===== config.mk =====
export PLATFORM = asap7
export DESIGN_NAME = div_scheduler
export DESIGN_NICKNAME = d
export VERILOG_FILES = /design/src/rtl/div_scheduler_pkg.sv /design/src/rtl/div_scheduler_rr_arbiter.sv /design/src/rtl/div_scheduler.sv
export SDC_FILE = /design/constraint.sdc
export NUM_CORES = 1
export LEC_CHECK = 0
export ABC_AREA = 1
export ABC_CLOCK_PERIOD_IN_PS = 510
export BUFFER_PORTS_ARGS = -buffer_cell BUFx2_ASAP7_75t_R
export CORE_MARGIN = 3
export CORE_UTILIZATION = 54
export CORNER = BC
export CTS_CLUSTER_SIZE = 25
export DETAILED_ROUTE_END_ITERATION = 6
export PLACE_DENSITY = 0.83
export SETUP_SLACK_MARGIN = 5.0
export SYNTH_ARGS = -nofsm -noshare
export SYNTH_HDL_FRONTEND = slang
export SYNTH_SLANG_ARGS = --single-unit

===== constraint.sdc =====
# times in ps, capacitances in fF
create_clock -name clk -period 510 [get_ports clk]
set_clock_uncertainty 20 [all_clocks]
set_input_delay 25.5 -clock clk [delete_from_list [all_inputs] [get_ports clk]]
set_output_delay 25.5 -clock clk [all_outputs]
set_load 10 [all_outputs]

===== src/rtl/div_scheduler_pkg.sv =====
// Shared types for the divider scheduler: response status codes and FSM states.
// Pure declarations, no logic.
package div_scheduler_pkg;

    typedef enum logic [1:0] {
        DIV_OK      = 2'd0,
        DIV_DIVZ    = 2'd1,
        DIV_TIMEOUT = 2'd2
    } div_status_t;

    typedef enum logic [1:0] {
        IDLE  = 2'd0,
        ISSUE = 2'd1,
        WAIT  = 2'd2,
        RESP  = 2'd3
    } div_sched_state_t;

endpackage


===== src/rtl/div_scheduler_rr_arbiter.sv =====
// Round-robin picker: first set req after ptr, with wrap; purely combinational.
// Zero latency, no backpressure; the caller decides when a grant is consumed.
module rr_arbiter #(
    parameter int N  = 4,
    parameter int IW = (N > 1) ? $clog2(N) : 1
) (
    input  logic [N-1:0]  req,
    input  logic [IW-1:0] ptr,
    output logic [N-1:0]  grant,
    output logic [IW-1:0] idx,
    output logic          any
);

    logic [IW:0]   sum;
    logic [IW-1:0] sel;

    // ptr < N and k <= N, so ptr+k stays below 2N and one subtraction wraps it
    always_comb begin
        grant = '0;
        idx   = '0;
        any   = 1'b0;
        sum   = '0;
        sel   = '0;
        for (int k = 1; k <= N; k++) begin
            sum = {1'b0, ptr} + (IW+1)'(k);
            if (sum >= (IW+1)'(N)) begin
                sum = sum - (IW+1)'(N);
            end
            sel = sum[IW-1:0];
            if (!any && req[sel]) begin
                any        = 1'b1;
                idx        = sel;
                grant[sel] = 1'b1;
            end
        end
    end

endmodule


===== src/rtl/div_scheduler.sv =====
// Shares one divider between NREQ requesters; rsp at accept+2+D, bypass at accept+1.
// One job in flight: req_ready stays low until the response handshake completes.
module div_scheduler
    import div_scheduler_pkg::*;
#(
    parameter int  BITS    = 16,
    parameter int  NREQ    = 4,
    parameter int  TIMEOUT = 64,
    localparam int IDW     = (NREQ > 1) ? $clog2(NREQ) : 1
) (
    input  logic                 clk,
    input  logic                 reset,
    input  logic [NREQ-1:0]      req_valid,
    output logic [NREQ-1:0]      req_ready,
    input  logic [NREQ*BITS-1:0] req_dividend,
    input  logic [NREQ*BITS-1:0] req_divisor,
    output logic                 rsp_valid,
    input  logic                 rsp_ready,
    output logic [IDW-1:0]       rsp_id,
    output logic [BITS-1:0]      rsp_quotient,
    output logic [BITS-1:0]      rsp_remainder,
    output div_status_t          rsp_status,
    output logic                 div_start,
    output logic [BITS-1:0]      div_dividend,
    output logic [BITS-1:0]      div_divisor,
    output logic                 div_abort,
    input  logic                 div_done,
    input  logic [BITS-1:0]      div_quotient,
    input  logic [BITS-1:0]      div_remainder
);

    localparam int TW = $clog2(TIMEOUT);

    div_sched_state_t state_q, state_d;
    logic [IDW-1:0]   rr_ptr;
    logic [TW-1:0]    timer;

    logic [NREQ-1:0]  gnt;
    logic [IDW-1:0]   gnt_idx;
    logic             gnt_any;
    logic [BITS-1:0]  sel_dividend;
    logic [BITS-1:0]  sel_divisor;
    logic             sel_divz;
    logic             sel_zero;
    logic             timeout_hit;

    rr_arbiter #(.N(NREQ), .IW(IDW)) u_arb (
        .req   (req_valid),
        .ptr   (rr_ptr),
        .grant (gnt),
        .idx   (gnt_idx),
        .any   (gnt_any)
    );

    assign sel_dividend = req_dividend[gnt_idx*BITS +: BITS];
    assign sel_divisor  = req_divisor[gnt_idx*BITS +: BITS];
    assign sel_divz     = (sel_divisor == '0);
    assign sel_zero     = (sel_dividend == '0);
    assign timeout_hit  = (timer == TW'(TIMEOUT - 1));

    assign req_ready = (state_q == IDLE) ? gnt : '0;
    assign rsp_valid = (state_q == RESP);
    // A done arriving on the last timer cycle wins, so no abort is raised then
    assign div_abort = (state_q == WAIT) && !div_done && timeout_hit;

    always_comb begin
        state_d = state_q;
        case (state_q)
            IDLE: begin
                if (gnt_any) begin
                    state_d = (sel_divz || sel_zero) ? RESP : ISSUE;
                end
            end
            ISSUE: state_d = WAIT;
            WAIT: begin
                if (div_done || timeout_hit) begin
                    state_d = RESP;
                end
            end
            RESP: begin
                if (rsp_ready) begin
                    state_d = IDLE;
                end
            end
            default: state_d = IDLE;
        endcase
    end

    always_ff @(posedge clk or posedge reset) begin
        if (reset) begin
            state_q       <= IDLE;
            rr_ptr        <= IDW'(NREQ - 1);
            timer         <= '0;
            div_start     <= 1'b0;
            div_dividend  <= '0;
            div_divisor   <= '0;
            rsp_id        <= '0;
            rsp_quotient  <= '0;
            rsp_remainder <= '0;
            rsp_status    <= DIV_OK;
        end else begin
            state_q   <= state_d;
            div_start <= (state_d == ISSUE);
            case (state_q)
                IDLE: begin
                    if (gnt_any) begin
                        rr_ptr       <= gnt_idx;
                        rsp_id       <= gnt_idx;
                        div_dividend <= sel_dividend;
                        div_divisor  <= sel_divisor;
                        if (sel_divz) begin
                            rsp_quotient  <= '1;
                            rsp_remainder <= sel_dividend;
                            rsp_status    <= DIV_DIVZ;
                        end else if (sel_zero) begin
                            rsp_quotient  <= '0;
                            rsp_remainder <= '0;
                            rsp_status    <= DIV_OK;
                        end
                    end
                end
                ISSUE: timer <= '0;
                WAIT: begin
                    timer <= timer + 1'b1;
                    if (div_done) begin
                        rsp_quotient  <= div_quotient;
                        rsp_remainder <= div_remainder;
                        rsp_status    <= DIV_OK;
                    end else if (timeout_hit) begin
                        rsp_quotient  <= '0;
                        rsp_remainder <= '0;
                        rsp_status    <= DIV_TIMEOUT;
                    end
                end
                default: ;
            endcase
        end
    end

endmodule


==> impl_summary.md, run 1 <==
Run status
The run finished, with violations left. The checks that failed: hold timing.

CTS
The H-tree generated during clock tree synthesis spans 3 levels. The worst-case clock buffer depth is 2. TritonCTS built the clock tree. The clock latency on the worst-skew pair is 49 ps. The clock sink count is 79. The clock-pin transition on the worst setup and hold timing paths is 20 ps. The number of clock buffers added by TritonCTS is 9. Clock tree synthesis selected as its root buffer the cell BUFx4_ASAP7_75t_R.

The post-CTS resize count is 0.

Synthesis
The sequential fraction of the synthesis area is 29.3%. Counting flops and latches in the post-synthesis netlist gives 79. The post-synthesis compound-gate area fraction is 29.2%.

The simple-gate portion of the synthesized area is 30.2%. The post-synthesis instance area is 102 um2. Dividing the synthesized area by the synthesized cell count gives 0.124 um2.

By area, the combinational part of the netlist is dominated by simple AND/OR/NAND/NOR gates. The fraction of the mapped netlist area in adder cells is 0%. The number of unique standard cell types used by synthesis is 28. The gate count after technology mapping is 823. For this run, the number of Yosys warnings is 1. The synthesized netlist devotes 0.328% of its cell area to XOR and XNOR gates.

Critical path
Traced cell by cell, the critical path runs through BUFx3 > NOR3x1 > NOR2x1 > NAND2x2 > NOR3x1 > AOI21x1 > BUFx6f > OAI21x1 > AOI21x1 > NOR2x1 > NAND2x1 > NOR2x1 > NAND2x1 > NOR2x2 > NOR2x2 > AOI21x1 > BUFx3 > NAND2x1 > NAND2x1. The capturing element type of the critical path is a flop. At the worst endpoint, the required time is 534 ps.

The worst setup path startpoint is rr_ptr[1]$_DFFE_PP1P_. The critical path contains buffers and inverters numbering 3 combined. The start-to-end type of the worst setup path is flop to flop.

In this design, the stage delay of the slowest critical-path cell is 67 ps. The startpoint identified for the worst register-to-register timing path is rr_ptr[1]$_DFFE_PP1P_. The arrival time reported for the critical path endpoint is 518 ps.

The worst setup path is launched from a flop. The cell that appears most often on the critical path is NAND2x1_ASAP7_75t_R. The cell with the biggest individual delay on the critical path is DFFASRHQNx1_ASAP7_75t_R. In this run the worst path has a maximum fanout of 40. The top cell family by delay on the critical path is simple AND/OR/NAND/NOR gates.

Route
Summed over all layers, the routed wires come to 3030 um. In the routed layout, each cell is associated on average with a via count of 6.50. After detailed routing, the number of remaining DRC violations is 0. After the first detailed-routing iteration, the DRC count stood at 183. The post-detailed-route count of antenna-violating nets is 0. The total number of vias is 8766. The first-pass iteration count of the detailed router is 4. After detailed routing, the average wire length per cell comes to 2.24 um.

GRT
The first global-routing pass estimated 4510 um of wire. The aggregate global-route resource usage is 9.20%. Summed over all layers, the global routing overflow is 0. The via count of the first global-routing pass came to 8124.

Entering global routing, the biggest net connects 70 pins.

Die
The core region is 185 um2. The die covers 390 um2. The number of rows created at floorplan is 50. The initial standard-cell utilization of the core is 55.2%. The die height is 19.8 um.

The horizontal die dimension is 19.8 um. The I/O pin count is 243.

Pwr
Summed over all cells, the static leakage comes to 70.5 nW. Across the VDD grid, the largest voltage drop is 10200 uV. Power spread over the standard cell area amounts to 21900 nW/um2. Power comes to 2.92 mW.

Final layout
The diode insertion count for antenna repair is 0. From synthesis to final layout, the design area changed by 30.6%. The library cell used most frequently in the layout, excluding fill and tap cells, is BUFx2_ASAP7_75t_R.

The net count of the finished layout is 1411. The fraction of final layout cells with drive strength greater than 1 is 39.8%. Leaving out fill and tap cells, the most frequent cells in the layout are BUFx2_ASAP7_75t_R (362), OAI21x1_ASAP7_75t_R (140), NAND2x1_ASAP7_75t_R (123), INVx1_ASAP7_75t_R (115), NOR2x1_ASAP7_75t_R (84).

Timing
Setup violations remaining at the end of the flow were counted as 0. Static timing analysis puts the maximum clock frequency at 2030 MHz. The relative max-transition margin is 31.1%.

The minimum clock period after layout is 493 ps. After routing, the total negative slack on setup checks comes to 0 ps. The max-slew violation count is 0. Setup repair after global routing left no endpoint under its margin. Hold timing on the final database bottoms out at a slack of -4.79 ps. The worst-margin pin slew is 220 ps. The number of hold violations in the final report came to 6.

In the finished design, the share of the clock period the worst path needs comes to 96.7%.

Run
The number of maximum-capacitance constraint violations is 0.

Placement
The number of buffers inserted by port buffering is 242. The global placement routability congestion is 0.566. The placed wire-length estimate is 2380 um.

Hold path
The path category of the worst min-delay check is input pin to async pin.
## per-layer routing
metal / GRT usage (%) / vias to the layer above / wire length (um)
M1: - / 3347 / -
M2: 18.2 / 4556 / 908
M3: 16.7 / 689 / 1320
M4: 5.90 / 166 / 525
M5: 4.76 / 4 / 276
M6: 0 / 4 / 0
M7: 0 / - / 0
## cell usage after synthesis
library cell             count  area share (%)
BUFx12f_ASAP7_75t_R          6             1.5
BUFx2_ASAP7_75t_R           25             1.8
OA211x2_ASAP7_75t_R          1            0.11
AO21x1_ASAP7_75t_R          42             3.6
AND3x1_ASAP7_75t_R           7            0.60
NAND3x1_ASAP7_75t_R          2            0.31
AOI21x1_ASAP7_75t_R         71             8.1
NOR3x2_ASAP7_75t_R           1            0.29
DFFASRHQNx1_ASAP7_75t_R     79              29
XNOR2x2_ASAP7_75t_R          1            0.16
BUFx3_ASAP7_75t_R           14             1.2
TIEHIx1_ASAP7_75t_R          1           0.043
OA21x2_ASAP7_75t_R           7            0.70
AO221x1_ASAP7_75t_R          2            0.29
NAND2x1_ASAP7_75t_R        123              11
NOR2x1_ASAP7_75t_R          84             7.2
AND2x2_ASAP7_75t_R          10            0.86
XOR2x1_ASAP7_75t_R           1            0.17
NOR2x2_ASAP7_75t_R           9             1.3
NAND2x2_ASAP7_75t_R         62             8.8
OAI21x1_ASAP7_75t_R        140              16
BUFx6f_ASAP7_75t_R           4            0.57
NOR3x1_ASAP7_75t_R           2            0.31
INVx2_ASAP7_75t_R            2            0.11
INVx1_ASAP7_75t_R          117             5.0
AO32x1_ASAP7_75t_R           4            0.46
INVx5_ASAP7_75t_R            1            0.10
BUFx4f_ASAP7_75t_R           5            0.57
## area by class of cell
class | count | area (um2)
Clock inverter | 5 | 0.481
Tie cell | 79 | 3.46
Inverter | 120 | 5.37
Tap cell | 100 | 2.92
Fill cell | 916 | 51.7
Multi-Input combinational cell | 569 | 61.1
Clock buffer | 11 | 1.27
Timing Repair Buffer | 385 | 28.9
Sequential cell | 79 | 29.9
## timing repair
action                                  CTS  global route
hold buffers                            120             0
setup buffers                             0             3
endpoints found under the setup margin    0            19
endpoints found under the hold margin    59             0
## cell families (layout without fill, tap and decap cells)
logic type	after synthesis	count (layout)
AOI/OAI and AO/OA	267	267
xor gates and xnor gates	2	2
buffers and inverters	174	521
DFF	79	79
other	1	79
and+or+nand+nor	300	300
## where the power goes
part / switching [mW] / internal [mW] / total (mW)
sequential: 0.0389 / 0.329 / 0.367
clock: 0.0919 / 0.0670 / 0.159
combinational: 1.64 / 0.755 / 2.40
total: 1.77 / 1.15 / 2.92
## registers in the layout, indices dropped and copies added (netlist names)
signal and flops:
div_dividend 16, div_divisor 16, div_start 1, rr_ptr 2, rsp_id 2, rsp_quotient 16
rsp_remainder 16, rsp_status 2, state_q 2, timer 6
## per-stage QoR
stage	utilization, %	hold slack, ps	std cells	setup slack, ps	cell area (um2)
2_1_floorplan	-	14.6	901	95.7	106
3_3_place_gp	66.3	25.0	1209	46.3	123
3_5_place_dp	66.3	25.4	1209	41.9	123
4_1_cts	71.9	0.796	1345	31.7	133
5_1_grt	72.1	0.580	1348	5.10	133
6_report	72.1	-4.79	1348	16.8	133
## worst paths after layout
kind | to | slack (ps) | cells past startpoint
max | rsp_quotient[3]$_DFFE_PP0P_ | 17 | 19
max in group asynchronous | rsp_remainder[11]$_DFFE_PP0P_ | 375 | 3
max reg2reg | rsp_quotient[3]$_DFFE_PP0P_ | 17 | 19
min | div_divisor[0]$_DFFE_PP0P_ | -5 | 2
min in group clk | div_dividend[9]$_DFFE_PP0P_ | 1 | 6
min reg2reg | rsp_remainder[15]$_DFFE_PP0P_ | 26 | 3
(Power assumes the default switching activity.)
==> run 2: changes to the inputs <==
--- a/config.mk
+++ b/config.mk
@@ -8,7 +8,6 @@
 export ABC_AREA = 1
 export ABC_CLOCK_PERIOD_IN_PS = 510
 export BUFFER_PORTS_ARGS = -buffer_cell BUFx2_ASAP7_75t_R
-export CORE_MARGIN = 3
 export CORE_UTILIZATION = 54
 export CORNER = BC
 export CTS_CLUSTER_SIZE = 25
==> run 2 against run 1 <==
The flow now finishes without violations. Sequential power about the same. Via count down 0.49%. Non-clock buffer count up 3. Critical path depth up 1. Power up 0.28%. Die area down 36%. Sequential share of layout area down 0.10 points. Combinational power about the same. Critical endpoint is now rsp_remainder[4]$_DFFE_PP0P_.
==> impl_summary.md, run 2 (synthesized netlist as in run 1, its figures left out) <==
Route
The number of design-rule violations left by the first detailed-router iteration is 158 (-14%). The post-detailed-route count of antenna-violating nets is 0 (unchanged). The first-pass iteration count of the detailed router came to 4 (unchanged).

The via-per-instance ratio is 6.46 (-0.71%). The total number of vias was 8723 (-0.49%). The average wire per cell in the routed design is 1.89 um (-16%). The routed wire length is 2550 um (-16%). The remaining design rule violation count is 0 (unchanged).

Critical path
The largest fanout of any net on the critical path came to 64 (+60%). The startpoint type of the worst setup path is a flop. The start-to-end type of the worst setup path is flop to flop. The arrival time reported for the critical path endpoint is 513 ps (-4 ps). The required arrival time at the worst endpoint was 526 ps (-9 ps). The worst setup path is captured at a flop.

Final layout
The final-stage net count was 1414 (+0.21%). The diode insertion count for antenna repair is 0 (unchanged). Leaving out fill and tap cells, the most frequent cells in the layout are BUFx2_ASAP7_75t_R (369), OAI21x1_ASAP7_75t_R (140), NAND2x1_ASAP7_75t_R (123), INVx1_ASAP7_75t_R (115), NOR2x1_ASAP7_75t_R (84). The most common cell after layout, fill and taps aside is BUFx2_ASAP7_75t_R.

Compared with the post-synthesis result, the final layout area differs by 31.2%. The final-layout fill cell count is 937 (+2.3%). The fraction of final layout cells with drive strength greater than 1 is 40.0% (+0.14 points).

Die
The horizontal die dimension is 15.8 um (-20%). The I/O pin count is 243 (unchanged). The die height is 15.8 um (-20%).

The initial standard-cell utilization of the core was 55.2% (unchanged). The core outline area is 185 um2 (unchanged). The number of rows created at floorplan is 50 (unchanged).

The area of the die is 248 um2 (-36%).

GRT
The total overflow reported by the global router is 0 (unchanged). The global-route wire length before repair came to 4030 um (-11%). The via count of the first global-routing pass came to 8243 (+1.5%). The maximum number of pins on one net before global-route repair came to 70 (unchanged).

The aggregate global-route resource usage is 12.7% (+3.5 points).

Placement
The post-place setup slack was 44.6 ps (+2.70 ps). The placed wire-length estimate is 1890 um (-20%). The global placement routability congestion came to 0.581 (+2.7%).

The number of buffers inserted by port buffering is 242 (unchanged).

Pwr
The maximum vdd drop is 9650 uV (-5.1%). The leakage power came to 70.5 nW (+0.12%). The total power divided by cell area is 21900 nW/um2 (-0.18%). The post-layout total power is 2.93 mW (+0.28%).

CTS
TritonCTS built the clock tree. The clock sink count is 79 (unchanged). The post-CTS resize count is 0 (unchanged). The worst-case clock buffer depth was 2 (unchanged). In this run the clock root is driven by a BUFx4_ASAP7_75t_R.

The TritonCTS buffer count came to 9 (unchanged). The clock-pin transition on the worst setup and hold timing paths is 20 ps (about the same). The clock latency on the worst-skew pair came to 48 ps (about the same). The number of levels the H-tree was split into was 3 (unchanged).

Run
The number of maximum-capacitance constraint violations came to 0 (unchanged).

Timing
The relative max-transition margin came to 42.3% (+11 points). Setup repair after global routing left no endpoint under its margin. The worst-margin pin slew is 185 ps (-35.8 ps).

The post-route worst hold slack is 1.26 ps (+6.04 ps). The final worst-path setup slack is 12.3 ps (-4.45 ps). The final clock period utilization by the worst path was 97.6% (+0.87 points). The highest achievable clock rate is 2010 MHz (-0.89%). The setup total negative slack is 0 ps (unchanged). The max-slew violation count came to 0 (unchanged). The minimum clock period after layout is 498 ps (+4.45 ps). The number of hold violations in the final report is 0 (-6). The total of endpoints with negative setup slack in the final report was 0 (unchanged).

Run status
The flow ran to the end, and the final reports show no timing, DRC or antenna violations.

Hold path
The path class of the tightest hold or removal check is input pin to flop.
## run 2: repair_timing
item	CTS	global route
hold buffers	126	0
setup buffers	0	2
endpoints found under the hold margin	91	0
setup endpoints to repair	0	14
## run 2: area by class of cell
type	count	area, um2	area share [%]
clock buffer	11	1.22	0.914
clock inverter	5	0.671	0.500
inverter	120	5.37	4.00
multi-input combinational	569	61.1	45.6
sequential	79	29.9	22.3
tap	100	2.92	2.18
tie	79	3.46	2.58
timing repair buffer	388	29.4	21.9
## run 2: worst paths after layout
check / from / end / slack, ps / cells after the start
min in group asynchronous: reset / div_divisor[9]$_DFFE_PP0P_ / 3 / 3
max: rr_ptr[1]$_DFFE_PP1P_ / rsp_remainder[4]$_DFFE_PP0P_ / 12 / 20
min reg2reg: rsp_quotient[11]$_DFFE_PP0P_ / rsp_quotient[11]$_DFFE_PP0P_ / 26 / 3
min: req_dividend[5] / div_dividend[5]$_DFFE_PP0P_ / 1 / 6
max reg2reg: rr_ptr[1]$_DFFE_PP1P_ / rsp_remainder[4]$_DFFE_PP0P_ / 12 / 20
max in group asynchronous: reset / div_dividend[12]$_DFFE_PP0P_ / 368 / 4
## run 2: through the flow
stage / cells / area (um2) / util, %
floorplan: 901 / 106 / -
global placement: 1207 / 123 / 66.3
detailed placement: 1207 / 123 / 66.3
CTS: 1349 / 134 / 72.3
global route: 1351 / 134 / 72.4
finish: 1351 / 134 / 72.4
## run 2: critical path, stage by stage, from the launching register on
cell and delay, ps:
DFFASRHQNx1_ASAP7_75t_R 54, BUFx3_ASAP7_75t_R 27, NAND2x1_ASAP7_75t_R 17, NOR2x1_ASAP7_75t_R 14
NOR2x1_ASAP7_75t_R 17, NAND2x2_ASAP7_75t_R 15, NOR2x2_ASAP7_75t_R 14, AOI21x1_ASAP7_75t_R 15
BUFx24_ASAP7_75t_R 29, OAI21x1_ASAP7_75t_R 32, AOI21x1_ASAP7_75t_R 14, NOR2x1_ASAP7_75t_R 21
NAND2x1_ASAP7_75t_R 10, NOR2x1_ASAP7_75t_R 11, NAND2x1_ASAP7_75t_R 11, NOR2x2_ASAP7_75t_R 14
NOR2x2_ASAP7_75t_R 11, AOI21x1_ASAP7_75t_R 14, BUFx3_ASAP7_75t_R 44, NAND2x2_ASAP7_75t_R 14
NAND2x2_ASAP7_75t_R 10
## run 2: where the power goes
group | switching (mW) | internal (mW)
Combinational | 1.63 | 0.776
Sequential | 0.0369 | 0.328
Clock | 0.0915 | 0.0648
## run 2: metal layers
metal  up-vias  GRT usage (%)  wire length, um
M7           -              0                0
M6           0              0                0
M5           0           4.15              149
M4         145           5.22              356
M3         658           25.2             1220
M2        4566           27.6              822
M1        3354              -                -
==> run 3: changes to the inputs <==
--- a/config.mk
+++ b/config.mk
@@ -8,6 +8,7 @@
 export ABC_AREA = 1
 export ABC_CLOCK_PERIOD_IN_PS = 510
 export BUFFER_PORTS_ARGS = -buffer_cell BUFx2_ASAP7_75t_R
+export CORE_MARGIN = 0.75
 export CORE_UTILIZATION = 54
 export CORNER = BC
 export CTS_CLUSTER_SIZE = 25
==> run 3 against run 2 <==
The run now ends with setup timing unresolved. Design area shrank 0.74%. First-iteration DRC count grew 43%. Final cell count fell by 0.52%. Sequential share of layout area rose by 0.17 points. Largest power group unchanged. Highest routed layer unchanged.
==> impl_summary.md, run 3 (synthesized netlist as in run 1, its figures left out) <==
Final layout
The top cell types in the final layout, fill and taps aside, are BUFx2_ASAP7_75t_R (367), OAI21x1_ASAP7_75t_R (140), NAND2x1_ASAP7_75t_R (123), INVx1_ASAP7_75t_R (115), NOR2x1_ASAP7_75t_R (84). The fraction of final layout cells with drive strength greater than 1 came to 39.6% (-0.34 points). The library cell used most frequently in the layout, excluding fill and tap cells, is BUFx2_ASAP7_75t_R. The final-stage net count is 1407 (-0.50%). The post-route non-filler standard cell count is 1344 (-0.52%). The layout-stage area growth over the synthesis result is 30.2%.

The diode insertion count for antenna repair is 0 (unchanged).

Timing
The minimum clock period after layout is 510 ps (+12.4 ps). The worst-margin pin slew is 176 ps (-8.47 ps). The relative max-transition margin is 44.9% (+2.6 points).

The total of endpoints with negative setup slack in the final report is 1 (+1). The number of hold violations in the final report came to 0 (unchanged). The highest achievable clock rate is 1960 MHz (-2.4%). Setup repair after global routing left no endpoint under its margin. The final worst-path setup slack is -0.0140 ps (-12.4 ps). The setup total negative slack is -0.0140 ps (-0.0140 ps).

The final clock period utilization by the worst path is 100% (+2.4 points). The max-slew violation count is 0 (unchanged).

Critical path
By instance count, the cell type seen most on the critical path is NAND2x1_ASAP7_75t_R. The arrival time reported for the critical path endpoint is 525 ps (+12 ps). The worst setup path startpoint is rr_ptr[0]$_DFFE_PP1P_.

The largest fanout of any net on the critical path came to 64 (unchanged). The required arrival time at the worst endpoint is 525 ps (about the same). The peak per-stage delay on the critical path is 41 ps (-13 ps).

The critical path is of the flop to flop type. The signal on the critical path passes through BUFx3 > NAND2x1 > INVx1 > OAI21x1 > NAND2x2 > NOR2x2 > AOI21x1 > BUFx10 > OAI21x1 > AOI21x1 > NOR2x1 > NAND2x1 > NOR2x1 > NAND2x1 > NOR2x2 > NOR2x2 > AOI21x1 > BUFx8 > NAND2x1 > NAND2x1. The largest individual stage delay along the critical path comes from the cell DFFASRHQNx1_ASAP7_75t_R. STA classifies the critical path endpoint as a flop. The launching point of the worst reg2reg path is rr_ptr[0]$_DFFE_PP1P_. The worst setup path is launched from a flop.

Die
The die height is 15.3 um (-3.2%). The number of rows created at floorplan is 50 (unchanged). The area of the die is 233 um2 (-6.2%).

The I/O pin count is 243 (unchanged). The initial standard-cell utilization of the core is 55.2% (unchanged). The horizontal die dimension is 15.3 um (-3.2%). The core outline area is 185 um2 (unchanged).

GRT
The global-route wire length before repair is 4040 um (+0.32%). The maximum number of pins on one net before global-route repair is 70 (unchanged). The total overflow reported by the global router is 0 (unchanged). The aggregate global-route resource usage was 13.6% (+0.90 points). The via count of the first global-routing pass is 8346 (+1.2%).

Placement
The cell count after placement came to 1204 (-0.25%). The global placement routability congestion is 0.582 (+0.26%). The placed wire-length estimate was 1820 um (-3.7%). The number of buffers inserted by port buffering is 242 (unchanged).

CTS
The clock tree from TritonCTS is built. The post-CTS setup repair buffer count came to 0 (unchanged). The clock latency on the worst-skew pair is 49 ps (about the same). The clock sink count came to 79 (unchanged). The clock-pin transition on the worst setup and hold timing paths is 21 ps (about the same). The tree is rooted in a BUFx4_ASAP7_75t_R.

The TritonCTS buffer count is 9 (unchanged). The worst-case clock buffer depth is 2 (unchanged). The number of levels the H-tree was split into was 3 (unchanged).

Pwr
The leakage power is 69.7 nW (-1.2%). The maximum vdd drop is 11100 uV (+15%). The total power divided by cell area is 21900 nW/um2 (about the same).

Route
The post-detailed-route count of antenna-violating nets is 0 (unchanged). The total number of vias is 8690 (-0.38%). The via-per-instance ratio came to 6.47 (+0.14%). The number of design-rule violations left by the first detailed-router iteration is 226 (+43%). The first-pass iteration count of the detailed router is 4 (unchanged).

The remaining design rule violation count was 0 (unchanged). The routed wire length is 2540 um (-0.47%). The average wire per cell in the routed design is 1.89 um (about the same).

Run status
The flow ran to the end, but the final reports show violations. The checks that failed: setup timing.

Hold path
In this run the worst hold path is classified as input pin to flop. The critical hold path startpoint is req_dividend[39].

Run
The number of maximum-capacitance constraint violations was 0 (unchanged).
[run 3: cell count changes in the layout (fill, tap and decap cells not counted), sizes merged]
cell     change
BUF          -5
INV          -1
CKINVDC      -1
[run 3: worst max-delay path: cells and delay by family, from the launching register on]
kind | cells | cell delay [ps]
DFF | 1 | 41
AOI/OAI and AO/OA | 5 | 88
and+or+nand+nor | 11 | 160
buffers and inverters | 4 | 98
[run 3: through the flow]
| stage | setup slack [ps] | utilization [%] | instance area [um2] | power, mW | hold WS (ps) |
|---|---|---|---|---|---|
| final | -0.0140 | 71.9 | 133 | 2.91 | 0.593 |
| after global routing | 6.17 | 71.9 | 133 | 3.01 | 0.156 |
| after CTS | 35.0 | 71.8 | 133 | 2.88 | 0.324 |
| after detailed placement | 44.0 | 65.9 | 122 | 2.59 | 26.3 |
| after global placement | 48.0 | 65.9 | 122 | 2.58 | 25.4 |
| after floorplan | 95.7 | - | 106 | 2.43 | 14.6 |
[run 3: power by group]
part	switching (mW)	total [mW]	internal [mW]
registers	0.0355	0.364	0.328
logic	1.64	2.38	0.741
clock network	0.0898	0.170	0.0798
total	1.76	2.91	1.15
[run 3: final timing paths]
check | endpoint | slack [ps] | depth (start not counted)
hold / removal | div_dividend[7]$_DFFE_PP0P_ | 0.6 | 6
min in group asynchronous | rsp_id[1]$_DFFE_PP0P_ | 8 | 6
max in group asynchronous | rsp_remainder[10]$_DFFE_PP0P_ | 380 | 7
setup reg to reg | rsp_quotient[4]$_DFFE_PP0P_ | -0.01 | 20
setup / recovery | rsp_quotient[4]$_DFFE_PP0P_ | -0.01 | 20
hold reg to reg | rsp_quotient[14]$_DFFE_PP0P_ | 27 | 3
[run 3: repair_timing]
action,in CTS,in global routing
endpoints found under the setup margin,0,30
hold endpoints to repair,85,0
resized for setup,0,3
hold buffers,124,0
[run 3: area by class of cell]
type	instances	area (um2)
timing repair buffer	381	28.4
clock buffer	13	1.57
fill	938	52.1
clock inverter	3	0.292
sequential	79	29.9
inverter	120	5.37
multi-input combinational	569	61.1
tap	100	2.92
tie	79	3.46
[run 3: metal layers]
metal / GRT usage [%] / up-vias / wire length, um
M3: 26.4 / 671 / 1200
M7: 0 / - / 0
M5: 4.42 / 0 / 138
M6: 0 / 0 / 0
M2: 31.5 / 4531 / 869
M4: 4.34 / 148 / 325
M1: - / 3340 / -
